===== src/rtl/vga_sync_receiver.sv =====
// Sink-side monitor for a VGA-style timing stream: measures line/frame periods, recovers pixel
// coordinates and declares lock. Define VGA_RX_DE_CHECK_EN to also police video_on extents.
module vga_sync_receiver #(
  parameter int unsigned H_TOTAL     = 1440,
  parameter int unsigned V_TOTAL     = 831,
  parameter int unsigned H_VISIBLE   = 1280,
  parameter int unsigned V_VISIBLE   = 800,
  parameter int unsigned LOCK_FRAMES = 2
) (
  input  logic        clk,
  input  logic        reset_n,
  input  logic        hsync,
  input  logic        vsync,
  input  logic        video_on,
  output logic [10:0] rx_x,
  output logic [9:0]  rx_y,
  output logic        rx_de,
  output logic [11:0] h_meas,
  output logic [10:0] v_meas,
  output logic        frame_start,
  output logic        locked,
  output logic        timing_err
);

  localparam int unsigned HW = 12;
  localparam int unsigned VW = 11;
  localparam int unsigned XW = 11;
  localparam int unsigned YW = 10;
  localparam int unsigned GW = 4;

  localparam logic [HW-1:0] H_MAX  = '1;
  localparam logic [VW-1:0] V_MAX  = '1;
  localparam logic [HW-1:0] H_EXP  = HW'(H_TOTAL);
  localparam logic [VW-1:0] V_EXP  = VW'(V_TOTAL);
  localparam logic [GW-1:0] LOCK_W = GW'(LOCK_FRAMES);

  if (LOCK_FRAMES < 1 || LOCK_FRAMES > 15 || H_VISIBLE > H_TOTAL || V_VISIBLE > V_TOTAL)
  begin : g_cfg_err
    $error("vga_sync_receiver: illegal parameter set");
  end

  typedef enum logic [1:0] {
    ST_IDLE   = 2'd0,
    ST_CHECK  = 2'd1,
    ST_LOCKED = 2'd2
  } state_t;

  logic          r_hs_q, r_vs_q, r_de_q;
  logic          w_hs_rise, w_vs_rise, w_de_rise, w_de_fall;
  logic [HW-1:0] r_hcnt, r_h_meas, w_h_meas_new;
  logic          r_h_armed;
  logic [VW-1:0] r_vcnt, r_v_meas, w_vcnt_new;
  logic          r_frame_bad;
  logic [XW-1:0] r_rx_x;
  logic [YW-1:0] r_rx_y, r_row, w_row_cur;
  logic          r_rx_de;
  state_t        r_state, w_state_nxt;
  logic [GW-1:0] r_good, w_good_nxt;
  logic          w_err_nxt, r_err, r_locked, r_fs;
  logic          w_checking, w_los, w_line_bad, w_frame_bad;
  logic          w_de_line_bad, w_de_frame_bad;

  assign w_hs_rise = hsync & ~r_hs_q;
  assign w_vs_rise = vsync & ~r_vs_q;
  assign w_de_rise = video_on & ~r_de_q;
  assign w_de_fall = ~video_on & r_de_q;

  assign w_h_meas_new = (r_hcnt == H_MAX) ? H_MAX : r_hcnt + 12'd1;
  // A line that coincides with the frame edge is counted before the frame closes.
  assign w_vcnt_new   = (w_hs_rise && (r_vcnt != V_MAX)) ? r_vcnt + 11'd1 : r_vcnt;
  assign w_row_cur    = w_vs_rise ? '0 : r_row;

  assign w_checking  = (r_state != ST_IDLE);
  assign w_los       = (r_hcnt == H_MAX);
  assign w_line_bad  = (w_hs_rise && r_h_armed && (w_h_meas_new != H_EXP)) || w_de_line_bad;
  assign w_frame_bad = (w_vcnt_new != V_EXP) || r_frame_bad || w_line_bad || w_de_frame_bad;

`ifdef VGA_RX_DE_CHECK_EN
  localparam logic [HW-1:0] HV_EXP = HW'(H_VISIBLE);
  localparam logic [VW-1:0] VV_EXP = VW'(V_VISIBLE);

  logic [HW-1:0] r_de_cnt;
  logic [VW-1:0] r_de_lines, w_de_lines_new;
  logic          w_de_line_end;

  assign w_de_line_end  = w_hs_rise && (r_de_cnt != '0);
  assign w_de_lines_new = w_de_line_end ? r_de_lines + 11'd1 : r_de_lines;
  assign w_de_line_bad  = w_de_line_end && r_h_armed && (r_de_cnt != HV_EXP);
  assign w_de_frame_bad = (w_de_lines_new != VV_EXP);

  // Per-line active clock count and per-frame active line count.
  always_ff @(posedge clk or negedge reset_n) begin
    if (!reset_n) begin
      r_de_cnt   <= '0;
      r_de_lines <= '0;
    end else begin
      if (w_hs_rise)                          r_de_cnt <= video_on ? 12'd1 : 12'd0;
      else if (video_on && r_de_cnt != H_MAX) r_de_cnt <= r_de_cnt + 12'd1;
      r_de_lines <= w_vs_rise ? '0 : w_de_lines_new;
    end
  end
`else
  assign w_de_line_bad  = 1'b0;
  assign w_de_frame_bad = 1'b0;
`endif

  // Edge capture, period measurement and coordinate recovery.
  always_ff @(posedge clk or negedge reset_n) begin
    if (!reset_n) begin
      r_hs_q      <= 1'b0;
      r_vs_q      <= 1'b0;
      r_de_q      <= 1'b0;
      r_hcnt      <= '0;
      r_h_armed   <= 1'b0;
      r_h_meas    <= '0;
      r_vcnt      <= '0;
      r_v_meas    <= '0;
      r_frame_bad <= 1'b0;
      r_row       <= '0;
      r_rx_x      <= '0;
      r_rx_y      <= '0;
      r_rx_de     <= 1'b0;
      r_fs        <= 1'b0;
    end else begin
      r_hs_q <= hsync;
      r_vs_q <= vsync;
      r_de_q <= video_on;

      if (w_hs_rise) begin
        r_hcnt    <= '0;
        r_h_armed <= 1'b1;
        if (r_h_armed) r_h_meas <= w_h_meas_new;
      end else if (r_hcnt != H_MAX) begin
        r_hcnt <= r_hcnt + 12'd1;
      end

      if (w_vs_rise) begin
        r_v_meas <= w_vcnt_new;
        r_vcnt   <= '0;
      end else begin
        r_vcnt   <= w_vcnt_new;
      end

      if (w_vs_rise)                     r_frame_bad <= 1'b0;
      else if (w_line_bad && w_checking) r_frame_bad <= 1'b1;

      if (w_vs_rise)      r_row <= '0;
      else if (w_de_fall) r_row <= r_row + 10'd1;

      if (video_on) begin
        r_rx_x <= w_de_rise ? '0 : r_rx_x + 11'd1;
        r_rx_y <= w_row_cur;
      end
      r_rx_de <= video_on;
      r_fs    <= w_vs_rise;
    end
  end

  // Lock FSM: state and registered status outputs.
  always_ff @(posedge clk or negedge reset_n) begin
    if (!reset_n) begin
      r_state  <= ST_IDLE;
      r_good   <= '0;
      r_err    <= 1'b0;
      r_locked <= 1'b0;
    end else begin
      r_state  <= w_state_nxt;
      r_good   <= w_good_nxt;
      r_err    <= w_err_nxt;
      r_locked <= (w_state_nxt == ST_LOCKED);
    end
  end

  always_comb begin
    w_state_nxt = r_state;
    w_good_nxt  = r_good;
    w_err_nxt   = 1'b0;
    case (r_state)
      ST_IDLE: begin
        if (w_vs_rise) begin
          w_state_nxt = ST_CHECK;
          w_good_nxt  = '0;
        end
      end
      ST_CHECK: begin
        if (w_los) begin
          w_state_nxt = ST_IDLE;
          w_good_nxt  = '0;
          w_err_nxt   = 1'b1;
        end else if (w_vs_rise) begin
          if (w_frame_bad) begin
            w_good_nxt = '0;
            w_err_nxt  = 1'b1;
          end else begin
            w_good_nxt = r_good + 4'd1;
            if ((r_good + 4'd1) == LOCK_W) w_state_nxt = ST_LOCKED;
          end
        end
      end
      ST_LOCKED: begin
        if (w_los) begin
          w_state_nxt = ST_IDLE;
          w_good_nxt  = '0;
          w_err_nxt   = 1'b1;
        end else if (w_line_bad || (w_vs_rise && w_frame_bad)) begin
          w_state_nxt = ST_CHECK;
          w_good_nxt  = '0;
          w_err_nxt   = 1'b1;
        end
      end
      default: begin
        w_state_nxt = ST_IDLE;
        w_good_nxt  = '0;
      end
    endcase
  end

  assign rx_x        = r_rx_x;
  assign rx_y        = r_rx_y;
  assign rx_de       = r_rx_de;
  assign h_meas      = r_h_meas;
  assign v_meas      = r_v_meas;
  assign frame_start = r_fs;
  assign locked      = r_locked;
  assign timing_err  = r_err;

endmodule


===== config.mk =====
export PLATFORM = ihp-sg13g2
export DESIGN_NAME = vga_sync_receiver
export DESIGN_NICKNAME = d
export VERILOG_FILES = /design/src/rtl/vga_sync_receiver.sv
export SDC_FILE = /design/constraint.sdc
export NUM_CORES = 1
export LEC_CHECK = 0
export ABC_AREA = 1
export BUFFER_PORTS_ARGS = -buffer_cell sg13g2_buf_4
export CAP_MARGIN = 0
export CORE_UTILIZATION = 38
export CTS_BUF_LIST = sg13g2_buf_8
export CTS_CLUSTER_DIAMETER = 120
export DETAILED_ROUTE_END_ITERATION = 7
export PLACE_DENSITY = 0.6
export SLEW_MARGIN = 15
export SYNTH_ARGS = -nofsm -noshare
export SYNTH_HDL_FRONTEND = slang
export SYNTH_SLANG_ARGS = --single-unit

===== constraint.sdc =====
create_clock -name clk -period 3 [get_ports clk]
set_input_delay 0.45 -clock clk [delete_from_list [all_inputs] [get_ports clk]]
set_output_delay 0.45 -clock clk [all_outputs]
set_load 0.02 [all_outputs]

===== ihp-sg13g2_excerpts/config.mk =====
# Some lines of ihp-sg13g2/config.mk
# The design's config.mk overrides what is set with ?=.
export DONT_USE_CELLS += \
sg13g2_lgcp_1 \
sg13g2_sighold \
sg13g2_slgcp_1 \
sg13g2_dfrbp_2
export IO_PLACER_V ?= Metal2
export IO_PLACER_H ?= Metal3
export MIN_ROUTING_LAYER    ?= Metal2
export MAX_ROUTING_LAYER    ?= Metal5

===== ihp-sg13g2_excerpts/tech.lef =====
# Some lines of ihp-sg13g2/lef/sg13g2_tech.lef
LAYER Metal2
  TYPE ROUTING ;
  DIRECTION VERTICAL ;
  PITCH 0.48 ;
  WIDTH 0.20 ;
END Metal2
LAYER Metal3
  TYPE ROUTING ;
  DIRECTION HORIZONTAL ;
  PITCH 0.42 ;
  WIDTH 0.20 ;
END Metal3
LAYER Metal4
  TYPE ROUTING ;
  DIRECTION VERTICAL ;
  PITCH 0.48 ;
  WIDTH 0.20 ;
END Metal4
LAYER Metal5
  TYPE ROUTING ;
  DIRECTION HORIZONTAL ;
  PITCH 0.42 ;
  WIDTH 0.20 ;
END Metal5
# Some lines of ihp-sg13g2/lef/sg13g2_stdcell.lef
SITE CoreSite
  CLASS CORE ;
  SIZE 0.48 BY 3.78 ;
END CoreSite

===== ihp-sg13g2_excerpts/setRC.tcl =====
# Some lines of ihp-sg13g2/setRC.tcl
# Resistance in kohm and capacitance in pF, per um of wire. Final timing uses extracted values instead.
set_layer_rc -layer Metal2 -resistance 2.53519E-03 -capacitance 1.69121E-04
set_layer_rc -layer Metal3 -resistance 1.54329E-03 -capacitance 1.82832E-04
set_layer_rc -layer Metal4 -resistance 6.31424E-04 -capacitance 1.66454E-04
set_layer_rc -layer Metal5 -resistance 6.84051E-04 -capacitance 8.57431E-05
set_wire_rc -signal -resistance 2.07259E-03 -capacitance 1.73072E-04
set_wire_rc -clock -resistance 2.48603E-03 -capacitance 1.44812E-04

===== ihp-sg13g2_excerpts/cells.lib =====
/* An excerpt, not the whole library; the values are those that the flow read. Cells: for some kinds
   of gate, the type with the most instances after synthesis (run 1). Some cells of the worst setup
   path after synthesis (run 1) are included. Delay tables are given for some arcs of that path, cut
   to the rows and columns near its slews and loads. Where several tables fit an arc's edges, the
   slowest sets its delay; tables that set no delay on this path are left out. Other cells,
   attributes and tables are omitted. */
/* ihp-sg13g2/lib/sg13g2_stdcell_typ_1p20V_25C.lib */
library (sg13g2_stdcell_typ_1p20V_25C) {
  delay_model : table_lookup;
  capacitive_load_unit (1,pf);
  leakage_power_unit : "1pW";
  time_unit : "1ns";
  voltage_unit : "1V";
  input_threshold_pct_fall : 50;
  input_threshold_pct_rise : 50;
  nom_temperature : 25;
  nom_voltage : 1.2;
  output_threshold_pct_fall : 50;
  output_threshold_pct_rise : 50;
  slew_lower_threshold_pct_fall : 20;
  slew_lower_threshold_pct_rise : 20;
  slew_upper_threshold_pct_fall : 80;
  slew_upper_threshold_pct_rise : 80;
  operating_conditions (sg13g2_stdcell_typ_1p20V_25C) {
    process : 1;
    temperature : 25;
    voltage : 1.2;
  }
  lu_table_template (TIMING_DELAY_7x7ds1) {
    variable_1 : input_net_transition;
    variable_2 : total_output_net_capacitance;
  }
  cell (sg13g2_a21oi_1) {
    area : 9.072;
    cell_leakage_power : 114.477;
    pin (Y) {
      direction : "output";
      function : "!((A1*A2)+B1)";
      timing () {
        related_pin : "B1";
        timing_sense : negative_unate;
        timing_type : combinational;
        when : "(A1 * !A2)";
        cell_rise (TIMING_DELAY_7x7ds1) {
          index_1 ("0.0966, 0.174");
          index_2 ("0.001, 0.0234");
          values ( \
            "0.0714742, 0.213119", \
            "0.0880628, 0.246723" \
          );
        }
      }
    }
    pin (A1) {
      direction : "input";
      capacitance : 0.00301392;
      rise_capacitance : 0.00298592;
      fall_capacitance : 0.00304192;
    }
    pin (A2) {
      direction : "input";
      capacitance : 0.00304949;
      rise_capacitance : 0.00309582;
      fall_capacitance : 0.00300316;
    }
    pin (B1) {
      direction : "input";
      capacitance : 0.00287829;
      rise_capacitance : 0.0029488;
      fall_capacitance : 0.00280779;
    }
  }
  cell (sg13g2_dfrbpq_1) {
    area : 48.9888;
    cell_leakage_power : 510.516;
    pin (Q) {
      direction : "output";
      function : "IQ";
    }
    pin (CLK) {
      direction : "input";
      capacitance : 0.00276968;
      rise_capacitance : 0.00296935;
      fall_capacitance : 0.00253673;
    }
    pin (D) {
      direction : "input";
      capacitance : 0.00141962;
      rise_capacitance : 0.00140953;
      fall_capacitance : 0.00142972;
    }
    pin (RESET_B) {
      direction : "input";
      capacitance : 0.00508666;
      rise_capacitance : 0.00509659;
      fall_capacitance : 0.00507838;
    }
    ff (IQ,IQN) {
      clear : "RESET_B'";
      clocked_on : "CLK";
      next_state : "D";
    }
  }
  cell (sg13g2_inv_1) {
    area : 5.4432;
    cell_leakage_power : 63.0032;
    pin (Y) {
      direction : "output";
      function : "!(A)";
      timing () {
        related_pin : "A";
        timing_sense : negative_unate;
        timing_type : combinational;
        cell_fall (TIMING_DELAY_7x7ds1) {
          index_1 ("0.0186, 0.0966");
          index_2 ("0.001, 0.0234");
          values ( \
            "0.0198838, 0.0721482", \
            "0.0396842, 0.11785" \
          );
        }
      }
    }
    pin (A) {
      direction : "input";
      capacitance : 0.00286745;
      rise_capacitance : 0.0029192;
      fall_capacitance : 0.00281571;
    }
  }
  cell (sg13g2_nand2_1) {
    area : 7.2576;
    cell_leakage_power : 81.2456;
    pin (Y) {
      direction : "output";
      function : "!(A*B)";
      timing () {
        related_pin : "A";
        timing_sense : negative_unate;
        timing_type : combinational;
        cell_fall (TIMING_DELAY_7x7ds1) {
          index_1 ("0.0186, 0.0966, 0.174");
          index_2 ("0.001, 0.0234");
          values ( \
            "0.0301493, 0.124142", \
            "0.0529312, 0.165599", \
            "0.0657727, 0.201198" \
          );
        }
      }
    }
    pin (A) {
      direction : "input";
      capacitance : 0.00288593;
      rise_capacitance : 0.00292764;
      fall_capacitance : 0.00284422;
    }
    pin (B) {
      direction : "input";
      capacitance : 0.00297812;
      rise_capacitance : 0.00309603;
      fall_capacitance : 0.0028602;
    }
  }
  cell (sg13g2_nor2_1) {
    area : 7.2576;
    cell_leakage_power : 82.9235;
    pin (Y) {
      direction : "output";
      function : "!(A+B)";
      timing () {
        related_pin : "B";
        timing_sense : negative_unate;
        timing_type : combinational;
        cell_rise (TIMING_DELAY_7x7ds1) {
          index_1 ("0.0186, 0.0966");
          index_2 ("0.001, 0.0234");
          values ( \
            "0.0354437, 0.167884", \
            "0.0583183, 0.203188" \
          );
        }
      }
    }
    pin (A) {
      direction : "input";
      capacitance : 0.00304068;
      rise_capacitance : 0.00301218;
      fall_capacitance : 0.00306918;
    }
    pin (B) {
      direction : "input";
      capacitance : 0.00291906;
      rise_capacitance : 0.00299277;
      fall_capacitance : 0.00284534;
    }
  }
  cell (sg13g2_xnor2_1) {
    area : 14.5152;
    pin (Y) {
      direction : "output";
      function : "!(A^B)";
      timing () {
        related_pin : "B";
        timing_sense : non_unate;
        timing_type : combinational;
        cell_rise (TIMING_DELAY_7x7ds1) {
          index_1 ("0.0186, 0.0966");
          index_2 ("0.001, 0.0234");
          values ( \
            "0.04714, 0.18021", \
            "0.0754391, 0.216223" \
          );
        }
      }
    }
    pin (A) {
      direction : "input";
      capacitance : 0.00562179;
      rise_capacitance : 0.00565498;
      fall_capacitance : 0.0055886;
    }
    pin (B) {
      direction : "input";
      capacitance : 0.00508831;
      rise_capacitance : 0.00510961;
      fall_capacitance : 0.00506701;
    }
  }
}

# Cells and area after synthesis (run 1), for the excerpt's cell types
[synth_cell_usage]
columns = ["cell", "count", "total_area_um2"]
rows = [
  ["dfrbpq_1", 90, 4409.0],
  ["nor2_1", 86, 624.2],
  ["inv_1", 60, 326.6],
  ["nand2_1", 56, 406.4],
  ["a21oi_1", 39, 353.8],
  ["xnor2_1", 7, 101.6],
  ["other types (20)", 120, 1206.5],
  ["all cells", 458, 7428.1],
]

# Slew, load and delay along the worst setup path after synthesis (run 1)
# No wires, ideal clock.
[synth_path_start]
kind = "in2reg"
port_arrival_ns = 0.4500
[synth_arcs]
columns = ["cell", "pins", "edges", "in_slew_ns", "fanout", "load_cap_pF", "arc_delay_ns"]
rows = [
  ["nand2_1", "B -> Y", "rise -> fall", 0.0000, 4, 0.0114, 0.0709],
  ["inv_1", "A -> Y", "fall -> rise", 0.0751, 9, 0.0268, 0.1255],
  ["nand2_1", "B -> Y", "rise -> fall", 0.1207, 2, 0.0057, 0.0873],
  ["nor2_1", "B -> Y", "fall -> rise", 0.0554, 3, 0.0110, 0.1077],
  ["nand2_1", "A -> Y", "rise -> fall", 0.1121, 1, 0.0051, 0.0768],
  ["xnor2_1", "B -> Y", "fall -> rise", 0.0573, 2, 0.0060, 0.0918],
  ["inv_1", "A -> Y", "rise -> fall", 0.0849, 3, 0.0089, 0.0630],
  ["nor3_1", "A -> Y", "fall -> rise", 0.0456, 3, 0.0098, 0.1636],
  ["nand3_1", "B -> Y", "rise -> fall", 0.1652, 4, 0.0113, 0.1668],
  ["a21oi_1", "B1 -> Y", "fall -> rise", 0.1299, 1, 0.0031, 0.0926],
  ["nand2_1", "B -> Y", "rise -> fall", 0.0712, 1, 0.0029, 0.0601],
  ["nand2_1", "B -> Y", "fall -> rise", 0.0385, 1, 0.0014, 0.0343],
]
[synth_path_end]
arrival_time_ns = 1.5903
required_time_ns = 2.8832
path_slack_ns = 1.2929

==> summary.md, run 1 <==
| Metric | Value |
|---|---|
| Routability cong. | `0.4928` |
| Post-synthesis sequential area ratio | `0.5936` |
| Final Cycle Share | `0.6978` |
| WL per Instance | `21.63 um` |
| Post-CTS setup repair buffer count | `0` |
| Die area | `30560 sq um` |
| Vias in the first global route | `3358` |
| GR Overflow Total | `0` |
| Layout Nets | `556` |
| Ys flop type | `dfrbpq_1` |
| Power per Cell Area | `305.8 nW/um^2` |
| Endpoints failing hold | `0` |
| Share of cells above drive strength 1 | `0.1405` |
| Post-CTS Resized | `0` |
| Routed wire length | `12000 um` |
| DRT antenna net count | `0` |
| I/O Buffers | `52` |
| Final Skew | `6.902 ps` |
| Starting density of the core | `0.3921` |
| Static Leak | `681.1 nW` |
| Area growth, synth to finish | `18.15%` |
| Failing checks | `fanout limit` |
| Register bit total from synthesis | `90` |
| Die W | `174.8 um` |
| CP Capture Type | `flip-flop` |
| Cell variety after synth | `26` |
| Post-Syn Area | `7428 sq um` |
| Commonest non-fill, non-tap cells in the layout | `90 x dfrbpq_1, 86 x nor2_1, 66 x inv_1, 56 x nand2_1, 52 x buf_4` |
| Relative slew slack | `0.8905` |
| FP Rows | `36` |
| MaxCap Viol Count | `0` |
| DRC viols | `0` |
| CTS Buf Count | `17` |
| Clock sinks | `90` |
| CORE AREA | `18940 sq um` |
| TritonCTS clock tree | `built` |
| VDD IR-drop max | `2.191 mV` |
| Clock root buffer | `buf_8` |
| H-Tree Depth | `4` |
| Synthesized area per cell | `16.22 sq um` |
| Synthesized Nets | `463` |
| Final Max Tran Viols | `0` |
| Hold Startpoint | `r_row[9]` |
| DP Wirelength | `9326 um` |
| Fin crit period | `2093 ps` |
| Tapcell count | `0` |
| Die height | `174.8 um` |
| Initial DRC count | `140` |
| Antenna Diode Count | `0` |
| Worst Setup SP | `r_hcnt[0]` |
| RR Startpoint | `r_hcnt[0]` |
| Largest net degree at the start of global routing | `17` |
| CP max FO | `6` |
| Startpoint Class | `flip-flop` |
| Hold Buf Count CTS | `0` |
| Yosys Warn Count | `1` |
| CP required | `3110 ps` |
| Initial antenna violation count | `0` |
| Via-per-instance ratio | `5.751` |
| Worst slew pin tran | `274.7 ps` |
| CP Class | `flip-flop to flip-flop` |
| Placed instance area | `8343 sq um` |
| Leading cell type in the layout, fill and taps excluded | `dfrbpq_1` |
| FMAX | `0.4777 GHz` |
| Vias | `3192` |
| Max-fanout violation count | `1` |
| Final Setup Violations | `0` |
| Hold Path Class | `flip-flop to flip-flop` |
| Final instance area | `8776 sq um` |
| I/O Pins | `53` |
| DRT Pass-1 Iters | `4` |
| Util after Layout | `0.4633` |
| Cells after Synth | `458` |
| Setup TNS | `0 ps` |
| Clock Path Buffers | `2` |
| Status | `complete, but fails checks` |
| Worst path arrival time | `2200 ps` |
| GRT Overall Usage | `0.05753` |
| RSZ-0062 raised after global routing | `no` |
| Worst skew pair latency | `230 ps` |
| Global-route wire length before repair | `20250 um` |
| Layout fillers | `1119` |
| Clock-pin slew on the worst setup and hold paths | `30 ps` |
## registers in the layout, summed over array words and instances, names as in the netlist
signal	cells
r_good	4
r_hcnt	12
v_meas	11
rx_y	10
locked	1
h_meas	12
frame_start	1
rx_de	1
rx_x	11
r_h_armed	1
r_state	1
r_frame_bad	1
r_vs_q	1
r_row	10
timing_err	1
r_vcnt	11
r_hs_q	1
## path summary, 6_finish.rpt
| path | end | slack [ps] | cells after the start |
|---|---|---|---|
| worst max-delay path | r_good[3] | 910 | 15 |
| worst max register to register | r_good[3] | 910 | 15 |
| worst min-delay path | r_row[9] | 290 | 2 |
| min in group asynchronous | r_row[0] | 430 | 1 |
| max in group asynchronous | r_hcnt[7] | 1830 | 4 |
| worst min register to register | r_row[9] | 290 | 2 |
## Yosys cell counts, types with 2 or more instances
| library cell | number | area share |
|---|---|---|
| and2_1 | 2 | 0.0024 |
| nor3_1 | 31 | 0.038 |
| nor2b_2 | 2 | 0.0034 |
| nand2_2 | 3 | 0.0044 |
| nand2_1 | 56 | 0.055 |
| nor3_2 | 2 | 0.0044 |
| xnor2_1 | 7 | 0.014 |
| buf_1 | 12 | 0.012 |
| nand4_1 | 6 | 0.0088 |
| a21o_1 | 15 | 0.026 |
| a21oi_1 | 39 | 0.048 |
| dfrbpq_1 | 90 | 0.59 |
| o21ai_1 | 9 | 0.011 |
| nor2b_1 | 8 | 0.0098 |
| nand3_1 | 13 | 0.016 |
| xor2_1 | 4 | 0.0078 |
| inv_1 | 60 | 0.044 |
| nand2b_1 | 6 | 0.0073 |
| nor2_1 | 86 | 0.084 |
## power breakdown
| group | total [mW] | internal [mW] | switching, mW |
|---|---|---|---|
| Sequential | 1.75 | 1.72 | 0.0328 |
| Combinational | 0.221 | 0.0948 | 0.126 |
| Clock | 0.712 | 0.418 | 0.294 |
| Total | 2.68 | 2.23 | 0.453 |
## final cells by class
cell class                      instances  area [sq um]  area share
Clock inverter                          6         32.66    0.003721
Clock buffer                           17         401.0     0.04569
Sequential cell                        90          4409      0.5024
Multi-Input combinational cell        296          2605      0.2969
Inverter                               60         326.6     0.03721
Timing Repair Buffer                   86          1002      0.1141
## metrics by stage
step           hold slack, ps  power, mW  worst slack (ps)  std cells
6_report                288.8      2.684             906.7        555
5_1_grt                 272.8      2.787             676.2        555
4_1_cts                 295.1      2.714             925.6        555
3_5_place_dp            282.7      1.992             868.9        532
3_3_place_gp            276.7      1.987             888.1        532
2_1_floorplan           264.4      1.874              1293        458
## kinds of logic after synthesis
logic type,Yosys count,share of synthesized area
buf+inv,72,0.05569
compound gates,66,0.08964
mux,1,0.002443
xor+xnor,11,0.02149
simple gates,218,0.2372
flops,90,0.5936
## worst max-delay path: stages (launching register included)
cell and delay (ps):
dfrbpq_1 220, nand2_2 100, nor3_2 150, nand4_1 280, nor3_2 140, nand3_1 210, nor2_2 150, buf_1 180
nor2b_2 80, nand2_1 60, nand2_2 60, o21ai_1 70, nor2b_1 70, nor2b_2 90, nand2_1 70, nand2_1 40
## per-layer routing
layer,routed length (um),up-vias,share of wire,track usage
Metal1,-,1731,-,-
Metal2,6259,1422,0.52,0.1396
Metal3,5556,39,0.46,0.09528
Metal4,187,0,0.016,0
Metal5,0,-,0,0
Note: power is estimated with default switching activity, not from simulation.
==> run 2, diff against run 1 <==
--- a/config.mk
+++ b/config.mk
@@ -5,14 +5,14 @@
 export SDC_FILE = /design/constraint.sdc
 export NUM_CORES = 1
 export LEC_CHECK = 0
-export ABC_AREA = 1
+export ABC_AREA = 0
 export BUFFER_PORTS_ARGS = -buffer_cell sg13g2_buf_4
 export CAP_MARGIN = 0
 export CORE_UTILIZATION = 38
 export CTS_BUF_LIST = sg13g2_buf_8
 export CTS_CLUSTER_DIAMETER = 120
 export DETAILED_ROUTE_END_ITERATION = 7
-export PLACE_DENSITY = 0.6
+export PLACE_DENSITY = 0.63
 export SLEW_MARGIN = 15
 export SYNTH_ARGS = -nofsm -noshare
 export SYNTH_HDL_FRONTEND = slang
==> constraint.sdc (replaced) <==
create_clock -name clk -period 1.7 [get_ports clk]
set_input_delay 0.255 -clock clk [delete_from_list [all_inputs] [get_ports clk]]
set_output_delay 0.255 -clock clk [all_outputs]
set_load 0.02 [all_outputs]
==> summary.md, run 2 <==
| Metric | Value |
|---|---|
| H-Tree Depth | `4` |
| Worst skew pair latency | `230 ps` |
| Synth top area cells | `dfrbpq_1 58%, o21ai_1 5.0%, nor2_1 3.8%` |
| Final Skew | `6.920 ps` |
| Final Cycle Share | `0.8852` |
| Depth of the worst hold-timing path | `1` |
| Relative slew slack | `0.8852` |
| Initial DRC count | `115` |
| Routed wire length | `12630 um` |
| Via-per-instance ratio | `6.198` |
| Post-synth top cells | `90 x dfrbpq_1, 42 x o21ai_1, 40 x nor2_1, 36 x nand2_1, 28 x inv_1` |
| Endpoints failing hold | `0` |
| TritonCTS clock tree | `built` |
| RR Startpoint | `r_hcnt[0]` |
| Starting density of the core | `0.3952` |
| CTS Buf Count | `17` |
| FF-to-FF path depth | `8` |
| Leading cell type in the layout, fill and taps excluded | `dfrbpq_1` |
| Fin crit period | `1505 ps` |
| GR Overflow Total | `0` |
| Layout fillers | `1125` |
| Vias | `3260` |
| Largest net degree at the start of global routing | `17` |
| Routability cong. | `0.5046` |
| Max-fanout violation count | `1` |
| Commonest non-fill, non-tap cells in the layout | `90 x dfrbpq_1, 52 x buf_4, 42 x o21ai_1, 40 x nor2_1, 40 x buf_1` |
| Crit-path cells | `nand4_1 > buf_1 > nor4_2 > a21oi_1 > a21oi_1 > or2_1 > o21ai_1 > a21o_1` |
| Ys flop type | `dfrbpq_1` |
| Top cell by count, worst path | `a21oi_1` |
| GR Util Metal3 | `0.09419` |
| Tapcell count | `0` |
| Clock Path Buffers | `2` |
| GRT Overall Usage | `0.05730` |
| VDD IR-drop max | `4.109 mV` |
| DRT antenna net count | `0` |
| Synthesized area per cell | `17.76 sq um` |
| Area of the multi-input gates | `2861 sq um` |
| Most Crowded Layer GR | `Metal2` |
| Crit path buffers/inverters | `1` |
| Static Leak | `688.3 nW` |
| Worst slew pin tran | `287.8 ps` |
| FP Rows | `36` |
| CP max FO | `6` |
| Setup TNS | `0 ps` |
| CP Capture Type | `flip-flop` |
| I/O Buffers | `52` |
| Metal4 Use GR | `0` |
| Vias in the first global route | `3375` |
| Final Max Tran Viols | `0` |
| Cell variety after synth | `31` |
| DRC viols | `0` |
| Post-synth top area cell | `dfrbpq_1` |
| Most frequent cell after synthesis | `dfrbpq_1` |
| Final Setup Violations | `0` |
| Post-synthesis sequential area ratio | `0.5829` |
| Non-filler cells, final | `526` |
| Initial antenna violation count | `0` |
| I/O Pins | `53` |
| Layout Nets | `527` |
| Metal2 usage | `0.1398` |
| Register bit total from synthesis | `90` |
| Startpoint Class | `flip-flop` |
| Power per Cell Area | `522.1 nW/um^2` |
| DRT Pass-1 Iters | `4` |
| Failing checks | `fanout limit` |
| Antenna Diode Count | `0` |
| Hold Startpoint | `hsync` |
| Max stage delay on crit path | `270 ps` |
| R2r endpoint | `r_good[0]` |
| RSZ-0062 raised after global routing | `no` |
| Die W | `176.1 um` |
| DP Wirelength | `9462 um` |
| Die area | `31010 sq um` |
| Share of cells above drive strength 1 | `0.1445` |
| WL per Instance | `24.01 um` |
| CP required | `1810 ps` |
| Die height | `176.1 um` |
| Hold Buf Count CTS | `0` |
| Area growth, synth to finish | `18.11%` |
| Synthesized Nets | `431` |
| CORE AREA | `19140 sq um` |
| Global-route wire length before repair | `20730 um` |
| Slowest CP cell | `nor4_2` |
| Hold EP | `r_hs_q` |
| Cells after Synth | `426` |
| CP Class | `flip-flop to flip-flop` |
| Status | `complete, but fails checks` |
| Placed Cells | `502` |
| Top delay family on crit path | `simple AND/OR/NAND/NOR gates` |
| Reg2reg setup slack | `200 ps` |
| Clock sinks | `90` |
| Post-Syn Area | `7564 sq um` |
| Clock-pin slew on the worst setup and hold paths | `30 ps` |
| FF+latch area | `4409 sq um` |
| Yosys Warn Count | `1` |
| MaxCap Viol Count | `0` |
| Clock root buffer | `buf_8` |
| Post-synth top area share | `0.5829` |
| FMAX | `0.6645 GHz` |
| Hold Path Class | `input pin to flip-flop` |
| Worst path arrival time | `1620 ps` |
[run 2: changes by cell type in the layout (fill, tap and decap cells not counted), moves of 5 or more]
cell | previous run | this run
and2_1 | 2 | 14
o21ai_1 | 9 | 42
nand3_1 | 13 | 23
nor2_1 | 86 | 40
a21oi_1 | 39 | 24
inv_1 | 66 | 34
xor2_1 | 4 | 9
a22oi_1 | 1 | 9
mux2_1 | 1 | 12
nand2_1 | 56 | 36
nor3_1 | 31 | 11
buf_1 | 34 | 40
[run 2: how the worst max path moves through the flow]
stage / startpoint / endpoint / cells after the start
after global placement: hsync / v_meas[9] / 8
final: r_hcnt[0] / r_good[0] / 8
after floorplan: hsync / r_good[0] / 8
after CTS: r_hcnt[0] / h_meas[6] / 7
after detailed placement: hsync / v_meas[9] / 8
after global routing: r_hcnt[0] / r_good[0] / 8
[run 2: layout make-up]
| type | count | share of cell area |
|---|---|---|
| sequential | 90 | 0.4935 |
| clock buffer | 17 | 0.04488 |
| timing repair buffer | 94 | 0.1206 |
| inverter | 28 | 0.01706 |
| multi-input combinational | 291 | 0.3203 |
| clock inverter | 6 | 0.003656 |
[run 2: cell families after synthesis]
kind of cell,synth area share
compound gates,0.1156
buf+inv,0.03886
flops,0.5829
simple gates,0.2032
mux,0.02879
xor+xnor,0.03070
[run 2: timing repair]
| item | in CTS | in global routing |
|---|---|---|
| setup endpoints to repair | 0 | 4 |
| resized for setup | 0 | 0 |
| setup buffers | 0 | 1 |
[run 2: layer usage]
layer | part of all wire | wire (um)
Metal3 | 0.45 | 5735
Metal5 | 0.00048 | 6
Metal2 | 0.54 | 6777
Metal4 | 0.0086 | 109
[run 2: stage by stage]
step           power, mW  area (sq um)  utilization  hold slack, ps  setup slack, ps
2_1_floorplan      3.246          7564            -           268.1            228.2
3_3_place_gp       3.411          8493       0.4438           273.0            190.4
3_5_place_dp       3.415          8493       0.4438           279.7            111.7
4_1_cts            4.704          8927       0.4664           102.3            179.6
5_1_grt            4.815          8934       0.4668           87.63            44.95
6_report           4.664          8934       0.4668           115.6            195.2
[run 2: power by group]
| part | switching, mW | internal [mW] | total, mW |
|---|---|---|---|
| combinational | 0.173 | 0.141 | 0.314 |
| sequential | 0.0599 | 3.01 | 3.07 |
| clock | 0.543 | 0.739 | 1.28 |
| total | 0.776 | 3.89 | 4.66 |
==> run 3, diff against run 2 <==
--- a/config.mk
+++ b/config.mk
@@ -8,11 +8,11 @@
 export ABC_AREA = 0
 export BUFFER_PORTS_ARGS = -buffer_cell sg13g2_buf_4
 export CAP_MARGIN = 0
-export CORE_UTILIZATION = 38
+export CORE_UTILIZATION = 35
 export CTS_BUF_LIST = sg13g2_buf_8
 export CTS_CLUSTER_DIAMETER = 120
 export DETAILED_ROUTE_END_ITERATION = 7
-export PLACE_DENSITY = 0.63
+export PLACE_DENSITY = 0.59
 export SLEW_MARGIN = 15
 export SYNTH_ARGS = -nofsm -noshare
 export SYNTH_HDL_FRONTEND = slang
==> summary.md, run 3 (synthesized netlist as in run 2, its figures left out) <==
| Metric | Value |
|---|---|
| Status | `complete, but fails checks` |
| Failing checks | `fanout limit` |
| Layout fillers | `1264` |
| CTS Buf Count | `17` |
| Worst path arrival time | `1590 ps` |
| Leading cell type in the layout, fill and taps excluded | `dfrbpq_1` |
| Via-per-instance ratio | `6.051` |
| Worst slew pin tran | `291.1 ps` |
| Final Max Tran Viols | `0` |
| Die height | `182.0 um` |
| CP Capture Type | `flip-flop` |
| Top cell by count, worst path | `a21oi_1` |
| CORE AREA | `21030 sq um` |
| Worst skew pair latency | `230 ps` |
| Clock-pin slew on the worst setup and hold paths | `30 ps` |
| Startpoint Class | `flip-flop` |
| I/O Pins | `53` |
| Hold Buf Count CTS | `0` |
| Clock Path Buffers | `2` |
| CP max FO | `6` |
| MaxCap Viol Count | `0` |
| Hold Path Class | `input pin to flip-flop` |
| Clock sinks | `90` |
| DRT Pass-1 Iters | `4` |
| Final Setup Violations | `0` |
| RSZ-0062 raised after global routing | `no` |
| Routed wire length | `12600 um` |
| Share of cells above drive strength 1 | `0.1480` |
| Max stage delay on crit path | `340 ps` |
| Final Skew | `9.941 ps` |
| Final Cycle Share | `0.8722` |
| Vias in the first global route | `3365` |
| FF-to-FF path depth | `7` |
| Global-route wire length before repair | `20510 um` |
| Vias | `3189` |
| Commonest non-fill, non-tap cells in the layout | `90 x dfrbpq_1, 53 x buf_4, 42 x o21ai_1, 40 x nor2_1, 39 x buf_1` |
| FMAX | `0.6744 GHz` |
| Power per Cell Area | `519.8 nW/um^2` |
| Starting density of the core | `0.3597` |
| Static Leak | `806.9 nW` |
| Relative slew slack | `0.8839` |
| Routability cong. | `0.4877` |
| GR Overflow Total | `0` |
| Die W | `182.0 um` |
| Die area | `33130 sq um` |
| CP required | `1810 ps` |
| Fin crit period | `1483 ps` |
| H-Tree Depth | `4` |
| Tapcell count | `0` |
| FP Rows | `38` |
| VDD IR-drop max | `9.326 mV` |
| GRT Overall Usage | `0.05260` |
| DP Wirelength | `9717 um` |
| Setup TNS | `0 ps` |
| Pwr Total | `4.645 mW` |
| Non-filler cells, final | `527` |
| I/O Buffers | `52` |
| Layout Nets | `528` |
| DRC viols | `0` |
| Largest net degree at the start of global routing | `17` |
| Initial DRC count | `175` |
| Logic depth of the worst path, buffers included | `7` |
| Clock root buffer | `buf_8` |
| TritonCTS clock tree | `built` |
| Placed Cells | `504` |
| Antenna Diode Count | `0` |
| Area growth, synth to finish | `18.13%` |
| Crit path buffers/inverters | `0` |
| Endpoints failing hold | `0` |
| Area of the multi-input gates | `2861 sq um` |
| CP Class | `flip-flop to flip-flop` |
| Post-CTS Resized | `0` |
| DRT antenna net count | `0` |
| Depth of the worst hold-timing path | `1` |
| Max-fanout violation count | `1` |
| Crit-path cells | `nand4_1 > nor4_2 > a21oi_1 > a21oi_1 > or2_1 > o21ai_1 > a21o_1` |
| FF+latch area | `4409 sq um` |
| Top delay family on crit path | `simple AND/OR/NAND/NOR gates` |
| WL per Instance | `23.91 um` |
| Slowest CP cell | `nor4_2` |
| Post-CTS setup repair buffer count | `0` |
| Initial antenna violation count | `0` |
-- run 3: cell count changes in the layout (fill, tap and decap cells not counted), sizes merged --
cell  before  now
buf      111  112
-- run 3: routing by layer --
layer   vias up  track usage  share of wire  wire, um
Metal2     1421       0.1224           0.51      6453
Metal1     1722            -              -         -
Metal3       44      0.09109           0.47      5965
Metal4        2            0          0.014       172
Metal5        -            0        0.00071         9
-- run 3: power breakdown --
| group | switching (mW) | internal (mW) | total [mW] |
|---|---|---|---|
| sequential | 0.0619 | 3.01 | 3.07 |
| combinational | 0.174 | 0.140 | 0.314 |
| clock | 0.520 | 0.738 | 1.26 |
| total | 0.756 | 3.89 | 4.64 |
-- run 3: per-stage QoR --
stage	hold slack, ps	utilization	cell area (sq um)	worst slack [ps]
3_3_place_gp	274.7	0.4043	8502	161.5
6_report	117.4	0.4249	8936	217.3
5_1_grt	80.65	0.4249	8936	84.70
2_1_floorplan	268.1	-	7564	228.2
3_5_place_dp	278.7	0.4043	8502	136.8
4_1_cts	97.26	0.4249	8936	211.4
-- run 3: area by class of cell --
type | count | area share
clock buffers | 17 | 0.04487
clock inverters | 6 | 0.003655
inverters | 28 | 0.01706
multi-input cells | 291 | 0.3202
flip-flops and latches | 90 | 0.4934
repair buffers | 95 | 0.1208
-- run 3: path summary, 6_finish.rpt --
kind | from | end | slack, ps
setup / recovery | r_hcnt[0] | r_good[0] | 220
min in group asynchronous | reset_n | v_meas[10] | 250
hold reg to reg | h_meas[7] | h_meas[7] | 280
setup reg to reg | r_hcnt[0] | r_good[0] | 220
hold / removal | hsync | r_hs_q | 120
max in group asynchronous | reset_n | h_meas[9] | 920
